===== config.mk =====
export PLATFORM = ihp-sg13g2
export DESIGN_NAME = inst_encoder_rv32
export DESIGN_NICKNAME = d
export VERILOG_FILES = /design/src/rtl/inst_encoder_rv32.sv
export SDC_FILE = /design/constraint.sdc
export NUM_CORES = 1
export LEC_CHECK = 0
export ABC_CLOCK_PERIOD_IN_PS = 2140
export BUFFER_PORTS_ARGS = -buffer_cell sg13g2_buf_2
export CORE_ASPECT_RATIO = 0.5
export CORE_UTILIZATION = 55
export CTS_CLUSTER_DIAMETER = 120
export DETAILED_ROUTE_END_ITERATION = 7
export GPL_ROUTABILITY_DRIVEN = 0
export PLACE_DENSITY = 0.84
export SLEW_MARGIN = 15
export SYNTH_ARGS = -nofsm -noshare
export SYNTH_HDL_FRONTEND = slang
export SYNTH_SLANG_ARGS = --single-unit

===== constraint.sdc =====
create_clock -name clk -period 2.14 [get_ports clk]
set_input_delay 0.107 -clock clk [delete_from_list [all_inputs] [get_ports clk]]
set_output_delay 0.107 -clock clk [all_outputs]
set_load 0.05 [all_outputs]

===== src/rtl/inst_encoder_rv32.sv =====
// rtl/inst_encoder_rv32.sv - RV32 instruction encoder: uop fields in, 32-bit instruction word out
//
// Purpose: builds RV32 ADD / ADDI / MUL instruction words from decoded
// micro-op fields and holds them in a small FIFO for the consumer.
// Ports:
//   clk, rst_n        clock, asynchronous active-low reset
//   req_val/req_rdy   request handshake (req_rdy = queue not full)
//   req_uop, req_rs1, req_rs2, req_rd, req_imm, req_op2_sel  uop fields
//   resp_val/resp_rdy response handshake
//   resp_inst         encoded instruction (0 when the uop was not encodable)
//   resp_err          uop was not encodable
//   num_encoded       saturating count of consumed error-free responses

package inst_encoder_rv32_pkg;
  typedef logic [3:0] rv_uop;

  localparam rv_uop OP_ADD = 4'd0;
  localparam rv_uop OP_MUL = 4'd1;

  localparam logic [31:0] OP_ADD_VEC = 32'h0000_0001;
  localparam logic [31:0] OP_MUL_VEC = 32'h0000_0002;
  localparam logic [31:0] p_tinyrv1  = OP_ADD_VEC | OP_MUL_VEC;
endpackage

module inst_encoder_rv32
  import inst_encoder_rv32_pkg::*;
#(
  parameter logic [31:0] p_isa_subset  = p_tinyrv1,
  parameter int          p_num_entries = 2
) (
  input  logic        clk,
  input  logic        rst_n,
  input  logic        req_val,
  output logic        req_rdy,
  input  rv_uop       req_uop,
  input  logic [4:0]  req_rs1,
  input  logic [4:0]  req_rs2,
  input  logic [4:0]  req_rd,
  input  logic [31:0] req_imm,
  input  logic        req_op2_sel,
  output logic        resp_val,
  input  logic        resp_rdy,
  output logic [31:0] resp_inst,
  output logic        resp_err,
  output logic [15:0] num_encoded
);

  localparam int AW = $clog2(p_num_entries);

  localparam logic [6:0] OPC_OP     = 7'b0110011;
  localparam logic [6:0] OPC_OP_IMM = 7'b0010011;
  localparam logic [2:0] F3_ADD     = 3'b000;
  localparam logic [6:0] F7_ADD     = 7'b0000000;
  localparam logic [6:0] F7_MUL     = 7'b0000001;

  localparam logic w_add_en = (p_isa_subset & OP_ADD_VEC) != 32'h0;
  localparam logic w_mul_en = (p_isa_subset & OP_MUL_VEC) != 32'h0;

  // Pointers carry one extra wrap bit so full and empty are distinguishable.
  logic [AW:0]  r_wr_ptr;
  logic [AW:0]  r_rd_ptr;
  logic [31:0]  r_inst [p_num_entries];
  logic         r_err  [p_num_entries];
  logic [15:0]  r_num_encoded;

  logic         w_full;
  logic         w_empty;
  logic         w_push;
  logic         w_pop;
  logic [31:0]  w_inst;
  logic         w_err;
  logic         w_imm_fits;

  assign w_empty = (r_wr_ptr == r_rd_ptr);
  assign w_full  = (r_wr_ptr[AW] != r_rd_ptr[AW]) &&
                   (r_wr_ptr[AW-1:0] == r_rd_ptr[AW-1:0]);

  // Readiness depends only on stored occupancy, never on resp_rdy.
  assign req_rdy = !w_full;
  assign w_push  = req_val && !w_full;
  assign w_pop   = !w_empty && resp_rdy;

  // Immediate fits in 12 bits when bits 31..11 are all copies of the sign.
  assign w_imm_fits = (req_imm[31:11] == {21{req_imm[11]}});

  always_comb begin
    w_inst = 32'h0;
    w_err  = 1'b0;
    case (req_uop)
      OP_ADD: begin
        if (!w_add_en) begin
          w_err = 1'b1;
        end else if (req_op2_sel) begin
          if (w_imm_fits) begin
            w_inst = {req_imm[11:0], req_rs1, F3_ADD, req_rd, OPC_OP_IMM};
          end else begin
            w_err = 1'b1;
          end
        end else begin
          w_inst = {F7_ADD, req_rs2, req_rs1, F3_ADD, req_rd, OPC_OP};
        end
      end
      OP_MUL: begin
        if (!w_mul_en || req_op2_sel) begin
          w_err = 1'b1;
        end else begin
          w_inst = {F7_MUL, req_rs2, req_rs1, F3_ADD, req_rd, OPC_OP};
        end
      end
      default: w_err = 1'b1;
    endcase
  end

  always_ff @(posedge clk or negedge rst_n) begin
    if (!rst_n) begin
      r_wr_ptr      <= '0;
      r_rd_ptr      <= '0;
      r_num_encoded <= 16'h0;
      for (int i = 0; i < p_num_entries; i++) begin
        r_inst[i] <= 32'h0;
        r_err[i]  <= 1'b0;
      end
    end else begin
      if (w_push) begin
        r_inst[r_wr_ptr[AW-1:0]] <= w_inst;
        r_err[r_wr_ptr[AW-1:0]]  <= w_err;
        r_wr_ptr                 <= r_wr_ptr + 1'b1;
      end
      if (w_pop) begin
        r_rd_ptr <= r_rd_ptr + 1'b1;
        if (!r_err[r_rd_ptr[AW-1:0]] && (r_num_encoded != 16'hFFFF)) begin
          r_num_encoded <= r_num_encoded + 16'h1;
        end
      end
    end
  end

  // Outputs read zero while empty so the post-reset state is clean.
  assign resp_val    = !w_empty;
  assign resp_inst   = w_empty ? 32'h0 : r_inst[r_rd_ptr[AW-1:0]];
  assign resp_err    = w_empty ? 1'b0  : r_err[r_rd_ptr[AW-1:0]];
  assign num_encoded = r_num_encoded;

endmodule


**Word-level counts from Yosys, hierarchy flattened**

Index checks and enable logic that the tools add are counted.

- Input port bits: 56
- Logic and storage cells: 53
- Register bits: 86
- Output and inout port bits: 51

- Bitwise operators: 2
- Eq/ne operators: 6
- Reduce and logical (&&, ||, !) cells: 10
- Multiplexer cells: 22
- Add/subtract/negate cells: 3
- Magnitude comparators: 3

Operators with widths:

| operator | count |
|---|---|
| $mux W32 | 7 |
| $bwmux W64 | 1 |
| $pmux W32 S2 | 1 |
| $demux W32 S1 | 1 |
| $mux W26 | 1 |
| $eq A20 B20 Y1 | 1 |
| $add A16 B1 Y16 const B | 1 |
| $ne A16 B16 Y1 const B | 1 |
| $mux W1 | 8 |
| $logic_and A1 B1 Y1 | 5 |
| $add A2 B1 Y2 const B | 2 |
| $eq A4 B1 Y1 const B | 1 |
| $ge A2 B2 Y1 const B | 2 |
| $logic_not A4 Y1 | 1 |
| $not A1 Y2 | 2 |
| $logic_not A1 Y1 | 3 |
| $bwmux W2 | 1 |
| $eq A2 B2 Y1 | 1 |
| $lt A2 B1 Y1 const B | 1 |
| $pmux W1 S2 | 1 |
| $reduce_and A2 Y1 | 1 |
| $demux W1 S1 | 1 |
| $eq A1 B1 Y1 | 1 |
| $ne A1 B1 Y1 | 1 |

**Depth between registers and ports, before layout**

Gate-level depths: netlist of the first run.

- Word-level depth: 7
- Gate-level depth with buffers: 7
- Mapped depth without buffers: 5

**Worst setup path before layout of the first run**

No wires, ideal clock.

- Path kind: register -> output
- Start: reg r_rd_ptr[1]
- End: out resp_inst[1]
- Stages on the path, launching flop included: 6
- Arrival time: 1.340 ns
- Required time: 2.033 ns
- Buffers on the path: 2
- Path slack: 0.693 ns
- Cells stage by stage: dfrbpq_1 > xor2_1 > nor2_1 > buf_1 > nor2_1 > buf_1

- Longest elaborated chain between the ends: 2

RTL lines:

| element | line | RTL |
|---|---|---|
| start, declared | 61 | `logic [AW:0] r_rd_ptr;` |
| start signal, assigned | 130 | `r_rd_ptr <= r_rd_ptr + 1'b1;` |
| $eq A2 B2 Y1 | 74 | `assign w_empty = (r_wr_ptr == r_rd_ptr);` |
| $mux W32 | 140 | `assign resp_inst = w_empty ? 32'h0 : r_inst[r_rd_ptr[AW-1:0]];` |
| end, declared | 43 | `output logic [31:0] resp_inst,` |

Every way passes these cells.

**Worst setup path in the final report of the first run**

- Start: reg r_rd_ptr[0]
- End: out resp_inst[17]

- Longest elaborated chain between the ends: 5
- Elaborated cells between the ends (all ways): 6
- Classes of those cells: 1 x eq/ne; 4 x mux; 1 x bitwise

RTL lines:

| element | line |
|---|---|
| $not A1 Y2 (not written as such) | 140 |
| $mux W32 (not written as such) (3 in series) | 140 |
| $mux W32 (*) | 140 |

Every way passes the cells marked *; elsewhere a longest branch is shown, timed or not. The select of a mux whose other input is x is not followed.

==> results by group, run 1 <==
Status
  • Run status: complete, but fails checks
  • Failing checks: max-fanout violations

Global route
  • Number of global-route vias before repair: about 3400
  • Global-route wire length before repair: about 22000 um
  • Initial antenna violation count: 0
  • Largest net degree at the start of global routing: 17
  • Total track usage: under 10%
  • Grt ovf: 0

Worst setup path
  • Critical-path top delay cell: buf_1
  • Max Fanout on Critical Path: 8
  • CP Depth: 7
  • Reg2reg start: r_rd_ptr[0]$_DFFE_PN0P_
  • Worst Path Buf+Inv: 4
  • Worst Setup Start Kind: register
  • WP data arrival: ~1600 ps
  • R2R Setup Slk: approximately 520 ps
  • Family with the most delay on the worst path: buffers and inverters
  • WP data required: 2030 ps
  • CP cell instances: buf_1 > buf_1 > buf_1 > nor2b_1 > a21oi_1 > nor2_1 > buf_2
  • Top cell by count, worst path: buf_1
  • CP endpoint kind: primary output
  • Critical R2R Capture: r_inst[40]$_DFFE_PN0P_
  • R2R cell count: 8
  • Delay of the slowest critical-path stage: ~230 ps
  • Crit Path Class: register to primary output

Timing
  • Fin crit share: between 70 and 80%
  • Max-fanout violation count: 1
  • Setup TNS: 0 ps
  • Setup Skew: ~8.3 ps
  • Final hold violation count: 0
  • Hold slack: 6.27 ps
  • Slew headroom: a little over four fifths
  • Tmin final: 1660 ps
  • Fmax: 0.603 GHz
  • Actual slew at the worst max-slew pin: approximately 380 ps
  • Final setup vio count: 0
  • RSZ-0062 raised after global routing: false
  • Slew Viols, Final: 0

Place
  • DP Wirelength: 10600 um
  • Placed Cells incl. Taps: ~520
  • I/O Buffers: 100
  • Placed cell areas: about 7600 um^2

Clock tree
  • H-tree Lvls: 4
  • CTS root buf: buf_8
  • Post-CTS Hold Buffers: 11
  • CTS Buf Count: 17
  • Gates resized, CTS repair: 0
  • Worst-skew pair later-pin latency: around 290 ps
  • Clock-pin slew on the worst setup and hold paths: roughly 30 ps
  • Clk buf depth: 2
  • Clock sinks: 70
  • Postcts setup bufs: 0
  • CTS tree: built

Synthesis
  • Most area-consuming cells after synthesis: dfrbpq_1 (52%), a21oi_1 (8.5%), nand2_1 (7.4%)
  • Yosys top cell area share: around half
  • Synth Instances: 414
  • Seq cells post-synth: 70
  • Syn Std Cell Area: around 6600 um^2
  • Synth area leader: dfrbpq_1
  • Seq/Total Area, Yosys: roughly half
  • Ys Warns: 1
  • Synthesized area per cell: about 16 um^2
  • Yosys cell types: 29

Floorplan
  • FP Rows: 20
  • Tap cell count: 0
  • Core Area: around 12000 um^2
  • Initial Util: a little under three fifths
  • Top-Level Pins: ~110
  • Die area: 21500 um^2
  • Chip height: between 100 and 150 um
  • Die width: about 190 um

Pwr
  • LEAKAGE: between 200 and 300 nW
  • Maximum VDD drop: about 14 mV
  • Pwr Total: slightly above 6 mW
  • PD cells: roughly 730 nW/um^2

Finish
  • Commonest non-fill, non-tap cell in the layout: buf_2
  • Layout cell share with drive strength beyond 1: roughly 22%
  • Commonest non-fill, non-tap cells in the layout: buf_2 (101), dfrbpq_1 (70), nand2_1 (68), a21oi_1 (62), buf_1 (37)
  • Ant diodes: 0
  • P&R area growth vs syn: 29.2%
  • Final Cell Area: around 8600 um^2
  • Fillers: about 510
  • Fin nets: 610
  • Final Non-Filler Cells: 562

Route
  • Average routed wire per standard cell: 25.1 um
  • WL Metal4: 525 um
  • Post-DR vias/cell: roughly 6.0
  • # DRC: 0
  • DR iter-0 viols: between 200 and 250
  • WL Metal2: roughly 8000 um
  • Metal3 WL: roughly 5600 um
  • First-pass iteration count of the detailed router: 4
  • ANT nets after route: 0
  • Total Routed Length: 14100 um
  • Via count: around 3400

Hold path
  • Type of the worst min-delay path: input port to register
  • Hold Path Sink: r_inst[39]$_DFFE_PN0P_
  • Hold path cells: 3
  • Hold Path Origin: req_rd[0]

Job
  • MaxCap Viol Count: 0
worst max-delay path by stage:
stage	startpoint	endpoint	slack [ps]
finish	r_rd_ptr[0]$_DFFE_PN0P_	resp_inst[17]	480
global route	r_rd_ptr[0]$_DFFE_PN0P_	resp_inst[17]	350
CTS	r_rd_ptr[0]$_DFFE_PN0P_	resp_inst[17]	470
detailed placement	req_imm[26]	r_inst[11]$_DFFE_PN0P_	550
global placement	req_imm[26]	r_inst[11]$_DFFE_PN0P_	600
floorplan	r_rd_ptr[1]$_DFFE_PN0P_	resp_inst[1]	690
state kept, by name (all words and copies together) (netlist names):
name and count:
r_err 2, num_encoded 16, r_wr_ptr 2, r_inst 48
r_rd_ptr 2
cell usage after synthesis (all sizes together):
cell type	count
a21o	3
a21oi	63
a221oi	13
and2	8
and3	1
and4	6
buf	33
dfrbpq	70
inv	19
mux2	9
nand2	68
nand2b	3
nand3	18
nand3b	1
nand4	8
nor2	29
nor2b	18
nor3	2
nor4	6
o21ai	15
tielo	1
xnor2	17
xor2	3
cell families after synthesis:
logic type	count (synthesis)	share of synthesized area, %
simple gates	168	21.8
compound gates	94	14.1
flops	70	51.6
buf+inv	52	5.52
xor+xnor	20	4.37
mux	9	2.46
other cells	1	0.109
per-stage QoR:
stage / setup WS [ps] / util, %
floorplan: 693 / -
global placement: 598 / 64.8
detailed placement: 545 / 64.8
CTS: 471 / 73.2
global route: 350 / 73.2
finish: 481 / 73.2
report_power, final:
part           internal (mW)  switching (mW)
registers               2.31           0.128
logic                  0.678            1.52
clock network           1.13           0.465
total                   4.12            2.11
final cells by class:
cell class	count	area (um^2)	area share [%]
Clock inverter	10	54.4	0.634
Sequential cell	70	3430	39.9
Timing Repair Buffer	149	1360	15.9
Inverter	19	103	1.20
Multi-Input combinational cell	291	2840	33.1
Tie cell	6	43.5	0.507
Clock buffer	17	749	8.73
worst register-to-register path: stages, from the launching register on:
cell and delay (ps):
dfrbpq_1 220, buf_1 170, xnor2_1 190, a21oi_2 180, nand2_1 200, buf_1 170
buf_1 200, nand2_1 100, a21oi_1 80
metal layers:
metal	GRT usage, %	part of all wire (%)	vias to the layer above
Metal1	-	-	1747
Metal5	0	0	-
Metal3	12.8	40	95
Metal4	0.108	3.7	0
Metal2	25.0	57	1523
No activity file was read; power rests on OpenSTA's default activity.
==> run 2: changes to the inputs <==
--- a/config.mk
+++ b/config.mk
@@ -5,14 +5,14 @@
 export SDC_FILE = /design/constraint.sdc
 export NUM_CORES = 1
 export LEC_CHECK = 0
-export ABC_CLOCK_PERIOD_IN_PS = 2140
+export ABC_CLOCK_PERIOD_IN_PS = 1600
 export BUFFER_PORTS_ARGS = -buffer_cell sg13g2_buf_2
 export CORE_ASPECT_RATIO = 0.5
-export CORE_UTILIZATION = 55
+export CORE_UTILIZATION = 54
 export CTS_CLUSTER_DIAMETER = 120
 export DETAILED_ROUTE_END_ITERATION = 7
 export GPL_ROUTABILITY_DRIVEN = 0
-export PLACE_DENSITY = 0.84
+export PLACE_DENSITY = 0.82
 export SLEW_MARGIN = 15
 export SYNTH_ARGS = -nofsm -noshare
 export SYNTH_HDL_FRONTEND = slang
==> constraint.sdc (replaced) <==
create_clock -name clk -period 1.6 [get_ports clk]
set_input_delay 0.08 -clock clk [delete_from_list [all_inputs] [get_ports clk]]
set_output_delay 0.08 -clock clk [all_outputs]
set_load 0.05 [all_outputs]
==> run 2 against run 1 <==
Effect of this change: the run still ends with max-fanout violations unresolved; clock-buffer cell count did not move; core utilization increased by 0.95 points; critical path depth down 2; largest cell class unchanged; critical endpoint unchanged; setup slack worse by 320 ps; sequential power grew 34%; critical path type unchanged.
==> results by group, run 2 (synthesis results as in run 1) <==
Clock tree
  • H-tree Lvls: 4 (unchanged)
  • CTS Buf Count: 17 (unchanged)
  • Clock-pin slew on the worst setup and hold paths: 30 ps (about the same)
  • Clock sinks: 70 (unchanged)
  • CTS root buf: buf_8
  • CTS tree: built
  • Worst-skew pair later-pin latency: 290 ps (about the same)
  • Clk buf depth: 2 (unchanged)

Worst setup path
  • Max Fanout on Critical Path: 8 (unchanged)
  • Critical-path top delay cell: xor2_1
  • Reg2reg start: r_rd_ptr[1]$_DFFE_PN0P_
  • Crit Path Class: register to primary output
  • CP endpoint kind: primary output
  • WP data required: 1520 ps (-510 ps)
  • Family with the most delay on the worst path: buffers and inverters
  • R2R cell count: 7 (-1)
  • CP Depth: 5 (-2)
  • R2R Setup Slk: 190 ps (-330 ps)
  • Worst Path Buf+Inv: 2 (-2)
  • CP Launch Point: r_rd_ptr[1]$_DFFE_PN0P_
  • CP cell instances: xor2_1 > nor2_2 > buf_1 > nor2_1 > buf_2
  • Delay of the slowest critical-path stage: 230 ps (about the same)
  • Worst Setup Start Kind: register
  • WP data arrival: 1360 ps (-190 ps)
  • Critical R2R Capture: r_inst[22]$_DFFE_PN0P_

Status
  • Run status: complete, but fails checks
  • Failing checks: max-fanout violations

Pwr
  • PD cells: 964 nW/um^2 (+33%)
  • Maximum VDD drop: 12.9 mV (-9.7%)
  • Pwr Total: 8.46 mW (+36%)
  • LEAKAGE: 264 nW (-0.33%)

Finish
  • Ant diodes: 0 (unchanged)
  • P&R area growth vs syn: 32.1%
  • Max reg flops: 48 (unchanged)
  • Largest register by flop count: r_inst
  • Fin nets: 622 (+2.0%)
  • Commonest non-fill, non-tap cell in the layout: buf_2
  • Layout cell share with drive strength beyond 1: 23.2% (+1.3 points)
  • Commonest non-fill, non-tap cells in the layout: buf_2 (106), dfrbpq_1 (70), nand2_1 (68), a21oi_1 (62), buf_1 (35)

Timing
  • Setup TNS: 0 ps (unchanged)
  • Actual slew at the worst max-slew pin: 376 ps (-6.53 ps)
  • Final worst setup slack: 160 ps (-321 ps)
  • Final hold violation count: 0 (unchanged)
  • Max-fanout violation count: 1 (unchanged)
  • Fin crit share: about 90%
  • Setup Skew: 3.16 ps (-5.12 ps)
  • Slew headroom: 85.0% (+0.26 points)
  • RSZ-0062 raised after global routing: false
  • Tmin final: 1440 ps
  • Fmax: about 0.69 GHz
  • Slew Viols, Final: 0 (unchanged)
  • Final setup vio count: 0 (unchanged)

Route
  • Via count: 3513 (+4.4%)
  • Post-DR vias/cell: 6.12 (+2.2%)
  • # DRC: 0 (unchanged)
  • DR iter-0 viols: 205 (-11%)
  • ANT nets after route: 0 (unchanged)
  • First-pass iteration count of the detailed router: 5 (+1)
  • Average routed wire per standard cell: 26.1 um (+4.0%)
  • Total Routed Length: 15000 um (+6.2%)

Floorplan
  • Chip height: 113 um (+0.63%)
  • Die width: 192 um (+0.75%)
  • Tap cell count: 0 (unchanged)
  • Initial Util: 56.2% (-0.52 points)
  • Die area: 21800 um^2 (+1.4%)
  • Top-Level Pins: 107 (unchanged)
  • Core Area: 11800 um^2 (+0.93%)
  • FP Rows: 20 (unchanged)

Global route
  • Total track usage: 9.51% (+0.43 points)
  • Number of global-route vias before repair: 3614 (+5.8%)
  • Largest net degree at the start of global routing: 17 (unchanged)
  • Global-route wire length before repair: 23800 um (+6.5%)
  • Initial antenna violation count: 0 (unchanged)
  • Grt ovf: 0 (unchanged)

Place
  • Worst slack, placed: 142 ps (-403 ps)
  • DP Wirelength: 10500 um (-0.72%)
  • I/O Buffers: 100 (unchanged)

Hold path
  • Type of the worst min-delay path: input port to asynchronous set/reset pin

Job
  • MaxCap Viol Count: 0 (unchanged)
[run 2: through the flow]
step,instances,util (%),hold slack (ps),area (um^2)
floorplan,419,-,177,6680
global placement,531,65.1,257,7700
detailed placement,531,65.1,258,7700
CTS,574,74.1,0.585,8770
global route,574,74.2,2.56,8780
finish,574,74.2,17.3,8780
[run 2: final cells by class]
type	count	area (um^2)
clock buffer	17	749
clock inverter	10	54.4
fill	494	3050
inverter	19	103
multi-input combinational	291	2840
sequential	70	3430
tie	6	43.5
timing repair buffer	161	1550
[run 2: repair_timing]
item	in CTS	in global routing
resized for setup	1	4
setup endpoints to repair	1	18
hold buffers	16	0
endpoints found under the hold margin	30	0
setup buffers	0	0
[run 2: per-layer routing]
metal   part of all wire, %  global-route usage [%]  up-vias  routed length (um)
Metal5                 0.13                       0        -                  19
Metal4                  5.1                   0.214        2                 767
Metal1                    -                       -     1771                   -
Metal3                   41                    13.7      131                6120
Metal2                   54                    25.7     1609                8050
[run 2: how the worst max path moves through the flow]
| stage | to | slack [ps] |
|---|---|---|
| 6_report | resp_inst[17] | 160 |
| 5_1_grt | resp_inst[19] | 30 |
| 4_1_cts | resp_inst[15] | 50 |
| 3_5_place_dp | r_inst[22]$_DFFE_PN0P_ | 140 |
| 3_3_place_gp | r_inst[53]$_DFFE_PN0P_ | 210 |
| 2_1_floorplan | resp_inst[1] | 180 |
[run 2: report_power, final]
part / switching (mW) / internal (mW)
Clock: 0.619 / 1.51
Combinational: 2.08 / 0.985
Sequential: 0.179 / 3.09
==> run 3: changes to the inputs <==
--- a/config.mk
+++ b/config.mk
@@ -7,12 +7,14 @@
 export LEC_CHECK = 0
 export ABC_CLOCK_PERIOD_IN_PS = 1600
 export BUFFER_PORTS_ARGS = -buffer_cell sg13g2_buf_2
+export CELL_PAD_IN_SITES_DETAIL_PLACEMENT = 1
+export CELL_PAD_IN_SITES_GLOBAL_PLACEMENT = 2
 export CORE_ASPECT_RATIO = 0.5
-export CORE_UTILIZATION = 54
+export CORE_UTILIZATION = 34
 export CTS_CLUSTER_DIAMETER = 120
 export DETAILED_ROUTE_END_ITERATION = 7
 export GPL_ROUTABILITY_DRIVEN = 0
-export PLACE_DENSITY = 0.82
+export PLACE_DENSITY_LB_ADDON = 0.1
 export SLEW_MARGIN = 15
 export SYNTH_ARGS = -nofsm -noshare
 export SYNTH_HDL_FRONTEND = slang
==> run 3 against run 2 <==
Effect of this change: the run still ends with max-fanout violations unresolved; sequential share of layout area decreased by 0.076 points; cell count rose by 1.2%; critical path depth unchanged; setup slack lost 4.6 ps; wire length grew 4.8%; global-route usage decreased by 2.7 points; register-to-register slack better by 20 ps; worst hold slack worse by 3.1 ps; non-clock buffer count rose by 7; first-iteration DRC count fell by 46%; sequential power is essentially flat; fmax down 0.32%; largest power group unchanged.
==> results by group, run 3 (synthesis results as in run 1) <==
Clock tree
  • CTS Buf Count: 17 (unchanged)
  • Worst-skew pair later-pin latency: 300 ps (about the same)
  • H-tree Lvls: 4 (unchanged)
  • CTS tree: built
  • CTS root buf: buf_8
  • Clock-pin slew on the worst setup and hold paths: 30 ps (about the same)
  • Clk buf depth: 2 (unchanged)
  • Clock sinks: 70 (unchanged)

Floorplan
  • FP Rows: 25 (+25%)
  • Die width: 233 um (+21%)
  • Core Area: 18600 um^2 (+58%)
  • Initial Util: 35.6% (-21 points)
  • Chip height: 134 um (+18%)
  • Top-Level Pins: 107 (unchanged)
  • Die area: 31100 um^2 (+43%)
  • Tap cell count: 0 (unchanged)

Place
  • I/O Buffers: 100 (unchanged)
  • DP Wirelength: 12300 um (+17%)

Timing
  • Fmax: 0.692 GHz (-0.32%)
  • RSZ-0062 raised after global routing: false
  • Fin crit share: 90.3% (+0.29 points)
  • Tmin final: 1440 ps (+4.62 ps)
  • Setup Skew: 4.79 ps (+1.63 ps)
  • Max-fanout violation count: 1 (unchanged)
  • Setup TNS: 0 ps (unchanged)
  • Actual slew at the worst max-slew pin: 361 ps (-15.1 ps)
  • Slew Viols, Final: 0 (unchanged)
  • Slew headroom: 85.6% (+0.60 points)
  • Hold slack: 14.2 ps (-3.07 ps)
  • Final setup vio count: 0 (unchanged)
  • Final hold violation count: 0 (unchanged)

Worst setup path
  • Worst Path Buf+Inv: 3 (+1)
  • Worst Setup Start Kind: register
  • Delay of the slowest critical-path stage: 210 ps (-20 ps)
  • WP data required: 1520 ps (about the same)
  • Critical R2R Capture: r_inst[57]$_DFFE_PN0P_
  • Crit Path Class: register to primary output
  • Top cell by count, worst path: buf_2
  • CP cell instances: buf_2 > buf_1 > mux2_1 > nor2_1 > buf_2
  • Family with the most delay on the worst path: buffers and inverters
  • Max Fanout on Critical Path: 8 (unchanged)
  • R2R cell count: 7 (unchanged)
  • R2R Setup Slk: 210 ps (+20 ps)
  • Reg2reg start: r_wr_ptr[1]$_DFFE_PN0P_
  • WP data arrival: 1360 ps (about the same)
  • CP endpoint kind: primary output
  • Critical-path top delay cell: dfrbpq_2

Pwr
  • Sequential fraction of design power: 38.7% (about the same)
  • Maximum VDD drop: 8.38 mV (-35%)
  • PD cells: 957 nW/um^2 (-0.73%)
  • Switching Fraction: 33.8% (-0.13 points)
  • Clock share of power: 25.5% (+0.3 points)
  • Switching component of the power: 2.85 mW (-0.85%)
  • Logic pwr share: 35.8% (-0.4 points)
  • Total internal power: 5.57 mW (-0.30%)
  • LEAKAGE: 625 nW (+140%)

Finish
  • Layout cell share with drive strength beyond 1: 22.7% (-0.45 points)
  • Max reg flops: 48 (unchanged)
  • Fin nets: 629 (+1.1%)
  • P&R area growth vs syn: 32.5%
  • Ant diodes: 0 (unchanged)
  • Commonest non-fill, non-tap cell in the layout: buf_2
  • Largest register by flop count: r_inst
  • Commonest non-fill, non-tap cells in the layout: buf_2 (108), dfrbpq_1 (69), nand2_1 (68), a21oi_1 (62), buf_1 (42)

Status
  • Failing checks: max-fanout violations
  • Run status: complete, but fails checks

Route
  • Average routed wire per standard cell: 27.0 um (+3.6%)
  • Total Routed Length: 15700 um (+4.8%)
  • Post-DR vias/cell: 5.54 (-9.5%)
  • Via count: 3218 (-8.4%)
  • ANT nets after route: 0 (unchanged)
  • WL Metal2: 8820 um (+9.5%)
  • Metal3 WL: 6850 um (+12%)
  • First-pass iteration count of the detailed router: 4 (-1)
  • WL Metal4: 17 um (-98%)
  • # DRC: 0 (unchanged)
  • DR iter-0 viols: 110 (-46%)

Global route
  • Largest net degree at the start of global routing: 17 (unchanged)
  • Total track usage: 6.85% (-2.7 points)
  • Number of global-route vias before repair: 3606 (-0.22%)
  • Global-route wire length before repair: 24400 um (+2.2%)
  • Initial antenna violation count: 0 (unchanged)
  • Grt ovf: 0 (unchanged)

Hold path
  • Type of the worst min-delay path: input port to asynchronous set/reset pin

Job
  • MaxCap Viol Count: 0 (unchanged)
## run 3: changes by cell type in the layout (fill, tap and decap cells not counted)
| cell | before | now |
|---|---|---|
| buf_1 | 35 | 42 |
| buf_2 | 106 | 108 |
| buf_4 | 2 | 1 |
| buf_8 | 3 | 1 |
| dfrbpq_1 | 70 | 69 |
| dfrbpq_2 | 0 | 1 |
| dlygate4sd3_1 | 16 | 17 |
| nor2_1 | 27 | 28 |
| nor2_2 | 2 | 1 |
## run 3: routing by layer
metal   GRT usage [%]  up-vias  share of wire [%]
Metal1              -     1783                  -
Metal2           16.9     1427                 56
Metal3           11.2        8                 44
Metal4              0        0               0.11
Metal5              0        -                  0
## run 3: worst max-delay path by stage
stage	slack (ps)	startpoint	depth (start not counted)	endpoint
2_1_floorplan	180	r_rd_ptr[1]$_DFFE_PN0P_	5	resp_inst[1]
3_3_place_gp	230	req_imm[11]	9	r_inst[53]$_DFFE_PN0P_
3_5_place_dp	210	req_imm[11]	9	r_inst[54]$_DFFE_PN0P_
4_1_cts	30	r_rd_ptr[0]$_DFFE_PN0P_	7	resp_inst[27]
5_1_grt	20	r_wr_ptr[0]$_DFFE_PN0P_	6	resp_inst[28]
6_report	160	r_rd_ptr[0]$_DFFE_PN0P_	5	resp_inst[1]
## run 3: area by class of cell
type                       instances  area [um^2]
fill                            1262         9840
timing repair buffer             168         1580
clock buffer                      17          749
inverter                          19          103
tie                                6         43.5
clock inverter                    10         54.4
sequential                        70         3430
multi-input combinational        291         2840
## run 3: power by group through the flow
stage                     clock, mW  combinational, mW  sequential, mW
final                          2.15               3.01            3.26
after global placement            0               2.99            3.27
after global routing           2.27               3.31            3.30
after CTS                      2.19               3.05            3.26
after floorplan                   0               1.99            3.33
after detailed placement          0               3.00            3.28
## run 3: per-stage QoR
stage / setup slack, ps / std cells / power, mW / cell area, um^2 / util (%)
6_report: 155 / 581 / 8.42 / 8800 / 47.2
2_1_floorplan: 180 / 419 / 5.31 / 6680 / -
3_5_place_dp: 205 / 535 / 6.28 / 7690 / 41.2
5_1_grt: 20.9 / 581 / 8.87 / 8800 / 47.2
3_3_place_gp: 229 / 535 / 6.26 / 7690 / 41.2
4_1_cts: 26.8 / 579 / 8.50 / 8770 / 47.1
## run 3: repair_timing
item                                   in CTS  in global routing
setup endpoints to repair                   6                  8
hold buffers                               17                  0
resized for setup                           3                  3
cloned                                      0                  0
pin swaps                                   0                  1
endpoints found under the hold margin      32                  0
setup buffers                               0                  2
## run 3: worst register-to-register path, stage by stage (launching register included)
cell,delay [ps]
dfrbpq_1,190
xor2_1,130
buf_1,120
a21oi_2,150
nand2_1,280
buf_1,200
a221oi_1,140
a21oi_1,60
